<file path="config.mk">
export PLATFORM = asap7
export DESIGN_NAME = st_data_aligner
export DESIGN_NICKNAME = d
export VERILOG_FILES = /design/src/rtl/st_data_aligner.sv
export SDC_FILE = /design/constraint.sdc
export NUM_CORES = 1
export LEC_CHECK = 0
export BUFFER_PORTS_ARGS = -buffer_cell BUFx2_ASAP7_75t_R
export CAP_MARGIN = 40
export CORE_ASPECT_RATIO = 0.5
export CORE_MARGIN = 1.5
export CORE_UTILIZATION = 42
export CORNER = TC
export CTS_CLUSTER_SIZE = 8
export DETAILED_ROUTE_END_ITERATION = 10
export GPL_TIMING_DRIVEN = 1
export HOLD_SLACK_MARGIN = 5.0
export PLACE_DENSITY = 0.66
export SLEW_MARGIN = 20
export SYNTH_ARGS = -nofsm -noshare
export SYNTH_HDL_FRONTEND = slang
export SYNTH_SLANG_ARGS = --single-unit
</file>
<file path="constraint.sdc">
# times in ps, capacitances in fF
create_clock -name clk -period 400 [get_ports clk]
set_input_delay 80 -clock clk [delete_from_list [all_inputs] [get_ports clk]]
set_output_delay 80 -clock clk [all_outputs]
set_load 5 [all_outputs]
</file>
<file path="src/rtl/st_data_aligner.sv">
// Store data aligner: lane-places a store, builds byte strobes and issues one or two
// word-aligned write beats on a request/grant port.
module st_data_aligner #(
    parameter bit ALLOW_MISALIGN = 1'b1
) (
    input  logic        clk,
    input  logic        rst,
    input  logic        st_valid,
    output logic        st_ready,
    input  logic [2:0]  st_width,
    input  logic [31:0] st_addr,
    input  logic [31:0] st_data,
    output logic        mem_req,
    input  logic        mem_gnt,
    output logic [31:0] mem_addr,
    output logic [31:0] mem_wdata,
    output logic [3:0]  mem_strb,
    output logic        st_done,
    output logic        st_err
);

    localparam int unsigned AW = 32;
    localparam int unsigned DW = 32;
    localparam int unsigned SW = DW / 8;

    localparam logic [2:0] WIDTH_B = 3'b000;
    localparam logic [2:0] WIDTH_H = 3'b001;
    localparam logic [2:0] WIDTH_W = 3'b010;

    typedef enum logic [1:0] {
        S_IDLE = 2'd0,
        S_REQ0 = 2'd1,
        S_REQ1 = 2'd2
    } state_e;

    state_e          state_q,     state_d;
    logic            mem_req_q,   mem_req_d;
    logic [AW-1:0]   mem_addr_q,  mem_addr_d;
    logic [DW-1:0]   mem_wdata_q, mem_wdata_d;
    logic [SW-1:0]   mem_strb_q,  mem_strb_d;
    logic            st_done_q,   st_done_d;
    logic            st_err_q,    st_err_d;
    logic [AW-1:0]   b1_addr_q,   b1_addr_d;
    logic [DW-1:0]   b1_wdata_q,  b1_wdata_d;
    logic [SW-1:0]   b1_strb_q,   b1_strb_d;

    logic [1:0]      off;
    logic [SW-1:0]   base;
    logic            legal;
    logic [2*SW-1:0] m8;
    logic [2*DW-1:0] d64;
    logic            split;

    // Expand a byte strobe into a bit mask over the data word.
    function automatic logic [DW-1:0] lane_mask(input logic [SW-1:0] s);
        logic [DW-1:0] m;
        m = '0;
        for (int i = 0; i < int'(SW); i++) begin
            m[8*i +: 8] = {8{s[i]}};
        end
        return m;
    endfunction

    // Shift the incoming store onto its byte lanes across a two-word window.
    always_comb begin
        off   = st_addr[1:0];
        base  = '0;
        legal = 1'b1;
        unique case (st_width)
            WIDTH_B: base = 4'b0001;
            WIDTH_H: base = 4'b0011;
            WIDTH_W: base = 4'b1111;
            default: legal = 1'b0;
        endcase
        m8    = {4'b0000, base} << off;
        d64   = {32'h0000_0000, st_data} << {off, 3'b000};
        split = |m8[7:4];
    end

    // Next-state and registered-output computation for the beat sequencer.
    always_comb begin
        state_d     = state_q;
        mem_req_d   = mem_req_q;
        mem_addr_d  = mem_addr_q;
        mem_wdata_d = mem_wdata_q;
        mem_strb_d  = mem_strb_q;
        st_done_d   = 1'b0;
        st_err_d    = 1'b0;
        b1_addr_d   = b1_addr_q;
        b1_wdata_d  = b1_wdata_q;
        b1_strb_d   = b1_strb_q;

        unique case (state_q)
            S_IDLE: begin
                if (st_valid) begin
                    if (!legal || (split && !ALLOW_MISALIGN)) begin
                        st_done_d = 1'b1;
                        st_err_d  = 1'b1;
                    end else begin
                        state_d     = S_REQ0;
                        mem_req_d   = 1'b1;
                        mem_addr_d  = {st_addr[31:2], 2'b00};
                        mem_strb_d  = m8[3:0];
                        mem_wdata_d = d64[31:0] & lane_mask(m8[3:0]);
                        b1_addr_d   = {st_addr[31:2] + 30'd1, 2'b00};
                        b1_strb_d   = m8[7:4];
                        b1_wdata_d  = d64[63:32] & lane_mask(m8[7:4]);
                    end
                end
            end
            S_REQ0: begin
                if (mem_gnt) begin
                    if (|b1_strb_q) begin
                        state_d     = S_REQ1;
                        mem_addr_d  = b1_addr_q;
                        mem_strb_d  = b1_strb_q;
                        mem_wdata_d = b1_wdata_q;
                    end else begin
                        state_d   = S_IDLE;
                        mem_req_d = 1'b0;
                        st_done_d = 1'b1;
                    end
                end
            end
            S_REQ1: begin
                if (mem_gnt) begin
                    state_d   = S_IDLE;
                    mem_req_d = 1'b0;
                    st_done_d = 1'b1;
                end
            end
            default: begin
                state_d   = S_IDLE;
                mem_req_d = 1'b0;
            end
        endcase
    end

    // State and output registers; reset aborts any beat in flight.
    always_ff @(posedge clk or posedge rst) begin
        if (rst) begin
            state_q     <= S_IDLE;
            mem_req_q   <= 1'b0;
            mem_addr_q  <= '0;
            mem_wdata_q <= '0;
            mem_strb_q  <= '0;
            st_done_q   <= 1'b0;
            st_err_q    <= 1'b0;
            b1_addr_q   <= '0;
            b1_wdata_q  <= '0;
            b1_strb_q   <= '0;
        end else begin
            state_q     <= state_d;
            mem_req_q   <= mem_req_d;
            mem_addr_q  <= mem_addr_d;
            mem_wdata_q <= mem_wdata_d;
            mem_strb_q  <= mem_strb_d;
            st_done_q   <= st_done_d;
            st_err_q    <= st_err_d;
            b1_addr_q   <= b1_addr_d;
            b1_wdata_q  <= b1_wdata_d;
            b1_strb_q   <= b1_strb_d;
        end
    end

    assign st_ready  = (state_q == S_IDLE);
    assign mem_req   = mem_req_q;
    assign mem_addr  = mem_addr_q;
    assign mem_wdata = mem_wdata_q;
    assign mem_strb  = mem_strb_q;
    assign st_done   = st_done_q;
    assign st_err    = st_err_q;

endmodule
</file>
[Word level (Yosys, flattened, before mapping)]
Cells that the tools add are included.
Storage, ports and cells
  register bits: 139
  input port bits: 71
  output and inout port bits: 72
  word-level logic and storage cells: 70
Operators by class
  add/subtract/negate cells: 1
  equality and inequality tests: 10
  shift operators: 2
  muxes and demuxes: 36
  bitwise gates (word level): 2
  reductions and logical operators: 9
Operators by type and width (count)
  $mux 32: 8
  $pmux 32 s2: 2
  $and 32x32->32: 2
  $shl 32x5->64: 1
  $add 30x1->30 const B: 1
  $mux 4: 4
  $mux 1: 12
  $pmux 4 s3: 1
  $mux 2: 5
  $ne 2x2->1 const B: 5
  $reduce_and 5->1: 2
  $pmux 4 s2: 1
  $shl 4x2->8: 1
  $pmux 1 s3: 2
  $pmux 2 s3: 1
  $reduce_and 4->1: 1
  $reduce_or 4->1: 1
  $eq 3x1->1 const B: 1
  $eq 3x2->1 const B: 1
  $logic_not 3->1: 1
  $reduce_and 3->1: 1
  $reduce_or 3->1: 1
  $eq 2x1->1 const B: 1
  $eq 2x2->1 const B: 1
  3 further kinds: 3

[Depth between registers and ports, before layout]
Gate-level depths: netlist of the first run.
  depth in word-level cells: 7
  mapped depth: 8

[Worst setup path after synthesis of the first run]
Ideal clock, no wire load.
  path type: input to register
  start point: input port st_addr[2]
  end point: register b1_addr_q[31]
  arrival: 272.5 ps
  setup slack: 108.6 ps
  stages on the path: 7
  path buffers: 2
  path through: BUFx6f -> AND5x2 -> AND3x4 -> BUFx12f -> AND4x2 -> XOR2x1 -> OA21x2
Between the ends
  word-level cells in the longest chain between the ends: 1
RTL lines
  start, declared: RTL line 11  | input logic [31:0] st_addr,
  $add 30x1->30: RTL line 105  | b1_addr_d = {st_addr[31:2] + 30'd1, 2'b00};
  end signal, assigned: RTL line 160  | b1_addr_q <= b1_addr_d;
  end, declared: RTL line 43  | logic [AW-1:0] b1_addr_q, b1_addr_d;
No other way between the ends.
A chain may end at the register's enable or synchronous reset.

[Worst setup path after layout of the first run]
  start point: register state_q[0]
  end point: register mem_strb_q[1] (netlist: mem_strb[1])
Between the ends
  word-level cells in the longest chain between the ends: 3
  elaborated cells on any way between the ends: 9
  classes of those cells: eq/ne: 5; mux: 1; reduce/logical: 3
RTL lines
  start, declared: RTL line 36  | state_e state_q, state_d;
  start signal, assigned: RTL line 153  | state_q <= state_d;
  $eq 2x1->1 / $logic_not 2->1 (equally long branches): RTL line 93  | unique case (state_q)
  $ne 2x2->1 (no line), or another cell as far along
  $reduce_and 5->1 (no line)
  end signal, assigned: RTL line 157  | mem_strb_q <= mem_strb_d;
  end, declared: RTL line 40  | logic [SW-1:0] mem_strb_q, mem_strb_d;
Several ways; a longest one is shown, not always the timed one.

==> results of run 1 <==
flip-flops by register name, indices dropped and copies added (netlist names):
register    cells
mem_wdata      32
b1_addr_q      30
mem_addr       30
b1_wdata_q     24
mem_strb        4
b1_strb_q       3
state_q         2
mem_req         1
st_done         1
st_err          1
how the worst max path moves through the flow:
stage / endpoint / start / slack (ps) / cells after the start
2_1_floorplan: b1_addr_q[31] / st_addr[2] / 109 / 7
3_3_place_gp: b1_addr_q[21] / st_addr[5] / 80 / 6
3_5_place_dp: b1_addr_q[21] / st_addr[5] / 78 / 6
4_1_cts: mem_strb[1] / state_q[0] / 79 / 5
5_1_grt: mem_strb[1] / state_q[0] / 68 / 5
6_report: mem_strb[1] / state_q[0] / 77 / 5
power by group through the flow:
stage | Clock, mW | Combinational [mW] | Sequential (mW)
floorplan | 0 | 0.494 | 0.635
global placement | 0 | 0.651 | 0.649
detailed placement | 0 | 0.655 | 0.650
CTS | 0.520 | 0.657 | 0.644
global route | 0.534 | 0.682 | 0.652
finish | 0.514 | 0.650 | 0.643
routing by layer:
| layer | part of all wire [%] | routed length (um) |
|---|---|---|
| M2 | 38 | 975 |
| M3 | 49 | 1260 |
| M4 | 7.6 | 196 |
| M5 | 6.1 | 157 |
| M6 | 0 | 0 |
| M7 | 0 | 0 |
cells in the mapped netlist:
library cell  count
INVx1           103
AO32x1           10
TIELOx1           1
OR4x1             1
AND3x4            1
AOI221x1          8
AOI211x1          5
OA21x2           31
AO21x1           44
TIEHIx1           1
OA211x2          50
NAND3x1           1
AND5x2            2
DFFASRHQNx1     128
AOI21x1          76
AND4x2            7
BUFx6f            3
NAND2x1          63
AND2x2           44
BUFx12f           1
AOI22x1           8
OR2x2             9
AND3x1           20
XOR2x2           13
OAI21x1           3
XNOR2x2           1
BUFx2            45
AO22x1           25
BUFx3             4
OR3x1            18
AND5x1            4
NOR2x1            4
AND4x1           14
BUFx4f            3
XOR2x1            7
area by class of cell:
class / count / share of cell area (%)
Tap cell: 82 / 1.82
Inverter: 103 / 3.47
Sequential cell: 128 / 37.0
Timing Repair Buffer: 156 / 9.15
Clock buffer: 20 / 4.49
Tie cell: 130 / 4.33
Multi-Input combinational cell: 469 / 39.0
Clock inverter: 12 / 0.755
per-stage QoR:
step           util (%)  hold WS, ps  cells
6_report           52.2         21.6   1100
2_1_floorplan         -         55.0    886
4_1_cts            52.2         19.0   1100
3_3_place_gp       49.4         56.7   1068
3_5_place_dp       49.4         57.6   1068
5_1_grt            52.2         17.3   1100
worst max-delay path, delay by kind of cell (launching register included):
family | cells | cell delay, ps
compound gates | 2 | 70
buf+inv | 1 | 30
flops | 1 | 79
simple gates | 2 | 117
cells by family after synthesis:
kind of cell,after synthesis
compound gates,260
simple gates,188
buf+inv,159
flops,128
xor+xnor,21
other cells,2
==> results.json, run 1 <==
{
  "synth_comb_area_leader": "compound AO/OA/AOI/OAI gates",
  "finClkSkew_ps": 6.46,
  "rsz0062_at_grt": "false",
  "status": "finished, final reports clean",
  "grt_usage_pct": 8.48,
  "hpwlAfterDp_um": 1900,
  "end_kind": "flip-flop",
  "power_density_nw_per_um2": 13800,
  "cts_root_buf": "BUFx8",
  "use_m2_pct": 18.5,
  "worstSetupStartpointType": "flip-flop",
  "hold_class": "primary input to flip-flop",
  "max_stage_delay_ps": 79,
  "setup_viol": 0,
  "wl_per_cell_um": 2.36,
  "area_growth_pct": 20.4,
  "pwr-share-comb_pct": 36.0,
  "min_to": "state_q[0]",
  "grt_max_degree": 69,
  "insertion_delay_ps": 81,
  "p_sw_mw": 0.692,
  "busiest_layer": "M2",
  "clk_pin_slew_ps": 12,
  "worst_ep_required_time_ps": 454,
  "clk_path_buf_depth": 2,
  "slew_headroom_pct": 35.7,
  "drv_cap": 0,
  "mostFrequentLayoutCells": "BUFx2, DFFASRHQNx1, TIEHIx1, INVx1, AOI21x1",
  "hold_start": "mem_gnt",
  "dr.pass1.iters": 4,
  "synth_compound_area_share_pct": 27.7,
  "vias": 8255,
  "synthSimpleGateAreaFrac_pct": 16.1,
  "cp.arrival_ps": 377,
  "seq_area_sq_um": 48.5,
  "crit_type": "flip-flop to flip-flop",
  "cts_tree": "done",
  "io_pins": 143,
  "leakagePower_nw": 90.7,
  "place_ws_ps": 77.5,
  "r2r-start": "state_q[0]",
  "drcViolationCount": 0,
  "r2r_cells": 5,
  "grt_pass1_vias": 7515,
  "htreeDepth": 4,
  "place_area_sq_um": 124,
  "multi_input_area_sq_um": 51.2,
  "synth.lib_cells_used.distinct": 35,
  "postLayoutSetupSlackWorst_ps": 76.7,
  "yosysSeqAreaShare_pct": 44.5,
  "total_power_mw": 1.81,
  "core_area_sq_um": 252,
  "drt.antenna.violating_nets": 0,
  "synth_fa_ha_area_share_pct": 0,
  "antennaDiodeCount": 0,
  "ir_drop_uv": 5060,
  "die_h_um": 14.4,
  "die_w_um": 25.8,
  "design_area_sq_um": 131,
  "avgSynthCellArea_sq_um": 0.144,
  "fmax_mhz": 3090,
  "finalWorstPathRequiredPeriod_ps": 323,
  "port_buffers": 140,
  "syn_inst": 758,
  "cp_max_fo": 12,
  "final_hold_viol_count": 0,
  "grt_pass1_wl_um": 4010,
  "synth_top_area_cell": "DFFASRHQNx1",
  "yosys_warnings": 1,
  "start_util_pct": 43.3,
  "die_area_sq_um": 371,
  "numCtsBuffers": 17,
  "synthXorXnorAreaFrac_pct": 3.18,
  "clock-sinks": 128,
  "overflow": 0,
  "synth_top_area_share_pct": 44.5,
  "gr-usage-m4_pct": 3.00,
  "mostFrequentLayoutCell": "BUFx2",
  "cp_slowest_cell": "DFFASRHQNx1",
  "cts_resized": 0,
  "grt_util_m3_pct": 16.8,
  "p_int_mw": 1.11,
  "netlist_area_sq_um": 109,
  "path_cells": "INVx1 -> AND2x2 -> OR4x1 -> OA211x2 -> AOI21x1",
  "fin_tns_setup_ps": 0,
  "slew_viol_final": 0,
  "ys_top_cells_by_area": "DFFASRHQNx1, AOI21x1, OA211x2",
  "rrSetupSlack_ps": 77,
  "place.gp.congestion": 0.571,
  "wirelength_um": 2590,
  "ys_ff_latch": 128,
  "postCtsSetupRepairBufs": 0,
  "worstHoldPathCells": 2,
  "fill_cells": 1337,
  "r2r_end": "mem_strb[1]",
  "cts_hold_buf": 0,
  "num_rows": 41,
  "vias_per_cell": 7.50,
  "swShare_pct": 38.3,
  "period_share_pct": 80.8,
  "drt-initial-drc-count": 177,
  "drive_gt1_share_pct": 34.1,
  "tightest_slew_ps": 206,
  "nets": 1076,
  "clockPowerShare_pct": 28.4,
  "p_seq_share_pct": 35.6
}
Note: power is estimated with default switching activity, not from simulation.
==> inputs of run 2 (changes only) <==
--- a/config.mk
+++ b/config.mk
@@ -15,7 +15,6 @@
 export DETAILED_ROUTE_END_ITERATION = 10
 export GPL_TIMING_DRIVEN = 1
 export HOLD_SLACK_MARGIN = 5.0
-export PLACE_DENSITY = 0.66
 export SLEW_MARGIN = 20
 export SYNTH_ARGS = -nofsm -noshare
 export SYNTH_HDL_FRONTEND = slang
==> constraint.sdc (replaced) <==
# times in ps, capacitances in fF
create_clock -name clk -period 320 [get_ports clk]
set_input_delay 64 -clock clk [delete_from_list [all_inputs] [get_ports clk]]
set_output_delay 64 -clock clk [all_outputs]
set_load 5 [all_outputs]
==> run 2 against run 1 <==
Register-to-register slack lost 54 ps. Die area is the same. Maximum frequency grew 8.6%. Worst hold slack lost 11 ps. Setup slack lost 54 ps. Final area grew 1.3%. Flip-flop and latch count is the same.
==> results.json, run 2 (same netlist as run 1, synthesis figures left out) <==
{
  "status": "finished, final reports clean",
  "vias": 8306,
  "cts_resized": 0,
  "slew_headroom_pct": 58.8,
  "nets": 1087,
  "clk_pin_slew_ps": 12,
  "start_util_pct": 43.3,
  "p_int_mw": 1.46,
  "hpwlAfterDp_um": 1940,
  "m4_length_um": 187,
  "postCtsSetupRepairBufs": 0,
  "stdcell_count": 1111,
  "tightest_slew_ps": 132,
  "fmax_mhz": 3360,
  "mostFrequentLayoutCells": "BUFx2, DFFASRHQNx1, TIEHIx1, INVx1, AOI21x1",
  "period_share_pct": 93.0,
  "drcViolationCount": 0,
  "mostFrequentLayoutCell": "BUFx2",
  "p_seq_share_pct": 34.9,
  "clockPowerShare_pct": 29.5,
  "seq_area_sq_um": 48.5,
  "clk_path_buf_depth": 2,
  "die_w_um": 25.8,
  "place_ws_ps": 22.6,
  "final_util_pct": 52.8,
  "num_rows": 41,
  "max_stage_delay_ps": 73,
  "htreeDepth": 4,
  "dr_wl_m3_um": 1300,
  "startpoint": "b1_strb_q[0]",
  "cp.arrival_ps": 355,
  "drt.antenna.violating_nets": 0,
  "leakagePower_nw": 93.4,
  "grt_pass1_wl_um": 4100,
  "insertion_delay_ps": 83,
  "die_h_um": 14.4,
  "cts_hold_buf": 1,
  "place.gp.congestion": 0.587,
  "rsz0062_at_grt": "false",
  "design_area_sq_um": 133,
  "fin_tns_setup_ps": 0,
  "numCtsBuffers": 17,
  "antennaDiodeCount": 0,
  "critPathCapture": "mem_wdata[26]",
  "drt-initial-drc-count": 165,
  "dr.pass1.iters": 4,
  "top_layer": "M7",
  "drt-m2-wl_um": 1010,
  "swShare_pct": 36.8,
  "hold_class": "primary input to flip-flop",
  "die_area_sq_um": 371,
  "ir_drop_uv": 7920,
  "cp_slowest_cell": "DFFASRHQNx1",
  "place_area_sq_um": 125,
  "drive_gt1_share_pct": 34.8,
  "port_buffers": 140,
  "grt_max_degree": 65,
  "pwr-share-comb_pct": 35.6,
  "total_power_mw": 2.30,
  "setup_viol": 0,
  "end_kind": "flip-flop",
  "wirelength_um": 2650,
  "finalWorstPathRequiredPeriod_ps": 298,
  "cts_tree": "done",
  "final_hold_viol_count": 0,
  "power_density_nw_per_um2": 17300,
  "p_sw_mw": 0.848,
  "io_pins": 143,
  "clock-sinks": 128,
  "cts_root_buf": "BUFx8",
  "worstSetupStartpointType": "flip-flop",
  "slew_viol_final": 0,
  "fin_hold_ws_ps": 10.2,
  "grt_usage_pct": 8.63,
  "r2r_cells": 6,
  "r2r-start": "b1_strb_q[0]",
  "vias_per_cell": 7.48,
  "largest_register_ffs": 32,
  "post-place-cells": 1077,
  "path_cells": "NAND3x1 -> AND3x1 -> OA21x2 -> BUFx6f -> AND4x1 -> AO21x1",
  "rrSetupSlack_ps": 22,
  "wl_per_cell_um": 2.39,
  "fill_cells": 1376,
  "crit_type": "flip-flop to flip-flop",
  "multi_input_area_sq_um": 51.2,
  "cp_max_fo": 15,
  "worst_ep_required_time_ps": 377,
  "area_growth_pct": 21.9,
  "grt_pass1_vias": 7507,
  "r2r_end": "mem_wdata[26]",
  "core_area_sq_um": 252,
  "drv_cap": 0,
  "postLayoutSetupSlackWorst_ps": 22.3,
  "overflow": 0,
  "finClkSkew_ps": 11.9
}
## run 2: changes by cell type in the layout (fill, tap and decap cells not counted)
cell / change
BUFx6f: +1
INVx3: -4
BUFx2: +7
BUFx10: +3
BUFx8: +4
INVx4: -4
BUFx3: +6
INVx5: -2
## run 2: how the worst min path moves through the flow
| stage | endpoint | slack, ps | start | cells past startpoint |
|---|---|---|---|---|
| after global routing | b1_wdata_q[17] | 6 | st_data[25] | 2 |
| after global placement | b1_addr_q[9] | 57 | b1_addr_q[9] | 1 |
| final | mem_wdata[4] | 10 | st_data[4] | 3 |
| after detailed placement | b1_addr_q[4] | 58 | b1_addr_q[4] | 1 |
| after CTS | state_q[0] | 5 | mem_gnt | 2 |
| after floorplan | b1_addr_q[14] | 55 | b1_addr_q[14] | 1 |
## run 2: area by class of cell
class                      instances  share of cell area, %
clock inverter                     2                  0.110
inverter                         103                   3.42
sequential                       128                   36.5
timing repair buffer             167                   9.96
tie                              130                   4.28
multi-input combinational        469                   38.5
tap                               82                   1.80
clock buffer                      30                   5.39
## run 2: power groups by stage
stage / Clock (mW) / Combinational, mW / Sequential, mW
2_1_floorplan: 0 / 0.618 / 0.794
6_report: 0.679 / 0.820 / 0.805
4_1_cts: 0.683 / 0.829 / 0.806
3_3_place_gp: 0 / 0.821 / 0.813
5_1_grt: 0.702 / 0.861 / 0.815
3_5_place_dp: 0 / 0.828 / 0.812
## run 2: metal layers
metal  vias to the layer above  GRT usage (%)
M7                           -          0.169
M6                           2              0
M5                           2           3.30
M4                         141           2.87
M3                         460           17.0
M2                        4717           19.1
M1                        2984              -
## run 2: worst max-delay path: cells and delay by family, from the launching register on
family                 cells  cell delay (ps)
AOI/OAI and AO/OA          2               63
buffers and inverters      1               33
DFF                        1               73
and+or+nand+nor            3               97
==> inputs of run 3 (changes only) <==
--- a/config.mk
+++ b/config.mk
@@ -5,9 +5,10 @@
 export SDC_FILE = /design/constraint.sdc
 export NUM_CORES = 1
 export LEC_CHECK = 0
+export ABC_AREA = 1
 export BUFFER_PORTS_ARGS = -buffer_cell BUFx2_ASAP7_75t_R
 export CAP_MARGIN = 40
-export CORE_ASPECT_RATIO = 0.5
+export CORE_ASPECT_RATIO = 1.75
 export CORE_MARGIN = 1.5
 export CORE_UTILIZATION = 42
 export CORNER = TC
==> run 3 against run 2 <==
Wire length up 8.4%. Final area up 8.9%. Synthesized area up 7.0%. Clock skew down 6.5 ps. Clock-buffer cell count down 3. Combinational power down 7.7%. Sequential power down 20%. First-iteration DRC count up 29%. Die area up 5.3%. Utilization down 0.24 points. Clock power up 2%. Synthesized cell count up 18%. Largest cell class unchanged.
==> results.json, run 3 <==
{
  "m4_length_um": 197,
  "final_util_pct": 52.6,
  "grt_max_degree": 63,
  "nets": 1232,
  "overflow": 0,
  "dr.pass1.iters": 4,
  "crit_type": "flip-flop to flip-flop",
  "clock-sinks": 128,
  "drive_gt1_share_pct": 26.7,
  "place.gp.congestion": 0.549,
  "final_hold_viol_count": 0,
  "worstSetupStartpointType": "flip-flop",
  "hpwlAfterDp_um": 2230,
  "post-synth-top-count-cell": "NOR2x1",
  "mostFrequentLayoutCell": "NOR2x1",
  "wl_per_cell_um": 2.15,
  "cp.arrival_ps": 373,
  "clk_pin_slew_ps": 12,
  "p_int_mw": 1.33,
  "cp.depth": 8,
  "finalWorstPathRequiredPeriod_ps": 305,
  "path_cells": "NAND2x1 -> INVx2 -> AOI22x1 -> OAI21x1 -> NOR2x2 -> BUFx4f -> NOR2x1 -> AO21x1",
  "synth_top_area_share_pct": 41.6,
  "slew_viol_final": 0,
  "core_area_sq_um": 275,
  "largest_register_ffs": 32,
  "clk_path_buf_depth": 2,
  "p_seq_share_pct": 30.9,
  "yosysSeqAreaShare_pct": 41.6,
  "fill_cells": 1551,
  "cts_root_buf": "BUFx8",
  "async_flop_share_pct": 100,
  "r2r_cells": 8,
  "drt-initial-drc-count": 213,
  "cpLargestDelayFamily": "simple AND/OR/NAND/NOR gates",
  "drcViolationCount": 0,
  "swShare_pct": 36.8,
  "insertion_delay_ps": 78,
  "area_growth_pct": 24.0,
  "total_power_mw": 2.10,
  "synth.lib_cells_used.distinct": 30,
  "synth_ff_type": "DFFASRHQNx1",
  "grt_usage_pct": 9.06,
  "end_kind": "flip-flop",
  "vias_per_cell": 6.37,
  "die_area_sq_um": 391,
  "drv_cap": 0,
  "pwr-share-comb_pct": 36.1,
  "die_h_um": 25.0,
  "antennaDiodeCount": 0,
  "hold_class": "primary input to asynchronous set/reset pin",
  "num_rows": 81,
  "slew_headroom_pct": 55.5,
  "die_w_um": 15.6,
  "start_util_pct": 42.4,
  "dr_wl_m3_um": 1560,
  "drt.antenna.violating_nets": 0,
  "netlist_area_sq_um": 117,
  "mostFrequentLayoutCells": "NOR2x1, AO21x1, BUFx2, DFFASRHQNx1, TIEHIx1",
  "max_stage_delay_ps": 78,
  "fmax_mhz": 3280,
  "leakagePower_nw": 101,
  "period_share_pct": 95.2,
  "io_pins": 143,
  "htreeDepth": 4,
  "status": "finished, final reports clean",
  "setup_viol": 0,
  "numCtsBuffers": 17,
  "drt-m2-wl_um": 1010,
  "worst_ep_required_time_ps": 389,
  "ir_drop_uv": 5410,
  "critical_path_buf_inv_count": 2,
  "ys_top_cells_by_area": "DFFASRHQNx1, NOR2x1, AO21x1",
  "p_sw_mw": 0.774,
  "cp_slowest_cell": "DFFASRHQNx1",
  "avgSynthCellArea_sq_um": 0.130,
  "wirelength_um": 2880,
  "grt_pass1_vias": 8028,
  "vias": 8513,
  "syn_inst": 894,
  "clockPowerShare_pct": 33.1,
  "ys_ff_latch": 128,
  "tightest_slew_ps": 142,
  "fin_tns_setup_ps": 0,
  "cts_tree": "done",
  "port_buffers": 140,
  "synth_top_area_cell": "DFFASRHQNx1",
  "power_density_nw_per_um2": 14500,
  "finClkSkew_ps": 5.36,
  "grt_pass1_wl_um": 4420,
  "yosys_warnings": 1,
  "rsz0062_at_grt": "false",
  "synth_common_cells": "NOR2x1, AO21x1, DFFASRHQNx1",
  "cp_max_fo": 21
}
==> run 3: changes by cell type after synthesis, moves of 19 or more <==
| cell | delta |
|---|---|
| NOR2x1 | +151 |
| OA211x2 | -50 |
| AND2x2 | +19 |
| OA21x2 | -28 |
| AOI21x1 | -51 |
| AO21x1 | +100 |
| OAI21x1 | +28 |
==> run 3: final cells by class <==
cell class	count	area, sq um	share of cell area [%]
flip-flops and latches	128	48.5	33.5
inverters	118	5.28	3.65
tie cells	130	5.69	3.93
clock inverters	5	0.408	0.282
well taps	162	4.72	3.26
repair buffers	173	14.1	9.74
clock buffers	27	7.13	4.93
multi-input cells	593	58.8	40.7
==> run 3: power by group through the flow <==
stage	registers (mW)	logic [mW]	clock network (mW)
2_1_floorplan	0.643	0.584	0
6_report	0.648	0.757	0.695
3_3_place_gp	0.654	0.761	0
3_5_place_dp	0.654	0.763	0
5_1_grt	0.656	0.797	0.721
4_1_cts	0.649	0.766	0.703
==> run 3: cells by family (layout without fill, tap and decap cells) <==
kind of cell    Yosys count  after routing  share of synthesized area, %
flops                   128            128                          41.6
simple gates            318            318                          24.5
buf+inv                 171            323                          7.89
xor+xnor                 21             21                          2.89
other cells               2            130                        0.0750
compound gates          254            254                          23.1
==> run 3: metal layers <==
metal / up-vias / GRT usage (%) / share of wire (%)
M2: 4806 / 18.1 / 35
M7: - / 0 / 0
M6: 0 / 0 / 0
M3: 365 / 20.4 / 54
M1: 3270 / - / -
M5: 2 / 2.94 / 3.5
M4: 70 / 2.51 / 6.9
==> run 3: stage by stage <==
| step | std cells | area (sq um) | setup WS [ps] | hold WS, ps |
|---|---|---|---|---|
| after floorplan | 1022 | 122 | 26.3 | 56.7 |
| after global placement | 1303 | 137 | 14.2 | 58.3 |
| after detailed placement | 1303 | 137 | 9.09 | 58.5 |
| after CTS | 1336 | 145 | 9.27 | 12.4 |
| after global routing | 1336 | 145 | 0.333 | 12.2 |
| final | 1336 | 145 | 15.5 | 12.0 |
==> run 3: final timing paths <==
check	startpoint	to	slack, ps
worst max-delay path	state_q[1]	mem_wdata[8]	15
worst min-delay path	rst	mem_addr[7]	12
worst max register to register	state_q[1]	mem_wdata[8]	15
worst min register to register	b1_addr_q[2]	b1_addr_q[2]	59
max in group asynchronous	rst	b1_wdata_q[1]	195
min in group clk	st_addr[20]	b1_addr_q[20]	17
==> run 3: worst register-to-register path, stage delays in order, from the launching register on <==
cell and delay [ps]:
DFFASRHQNx1 78, NAND2x1 32, INVx2 16, AOI22x1 19, OAI21x1 20, NOR2x2 36
BUFx4f 46, NOR2x1 25, AO21x1 24
==> run 3: repair_timing <==
item / in CTS / in global routing
hold endpoints to repair: 1 / 0
setup buffers: 0 / 0
hold buffers: 1 / 0
gates resized for setup: 0 / 1
setup endpoints to repair: 0 / 9
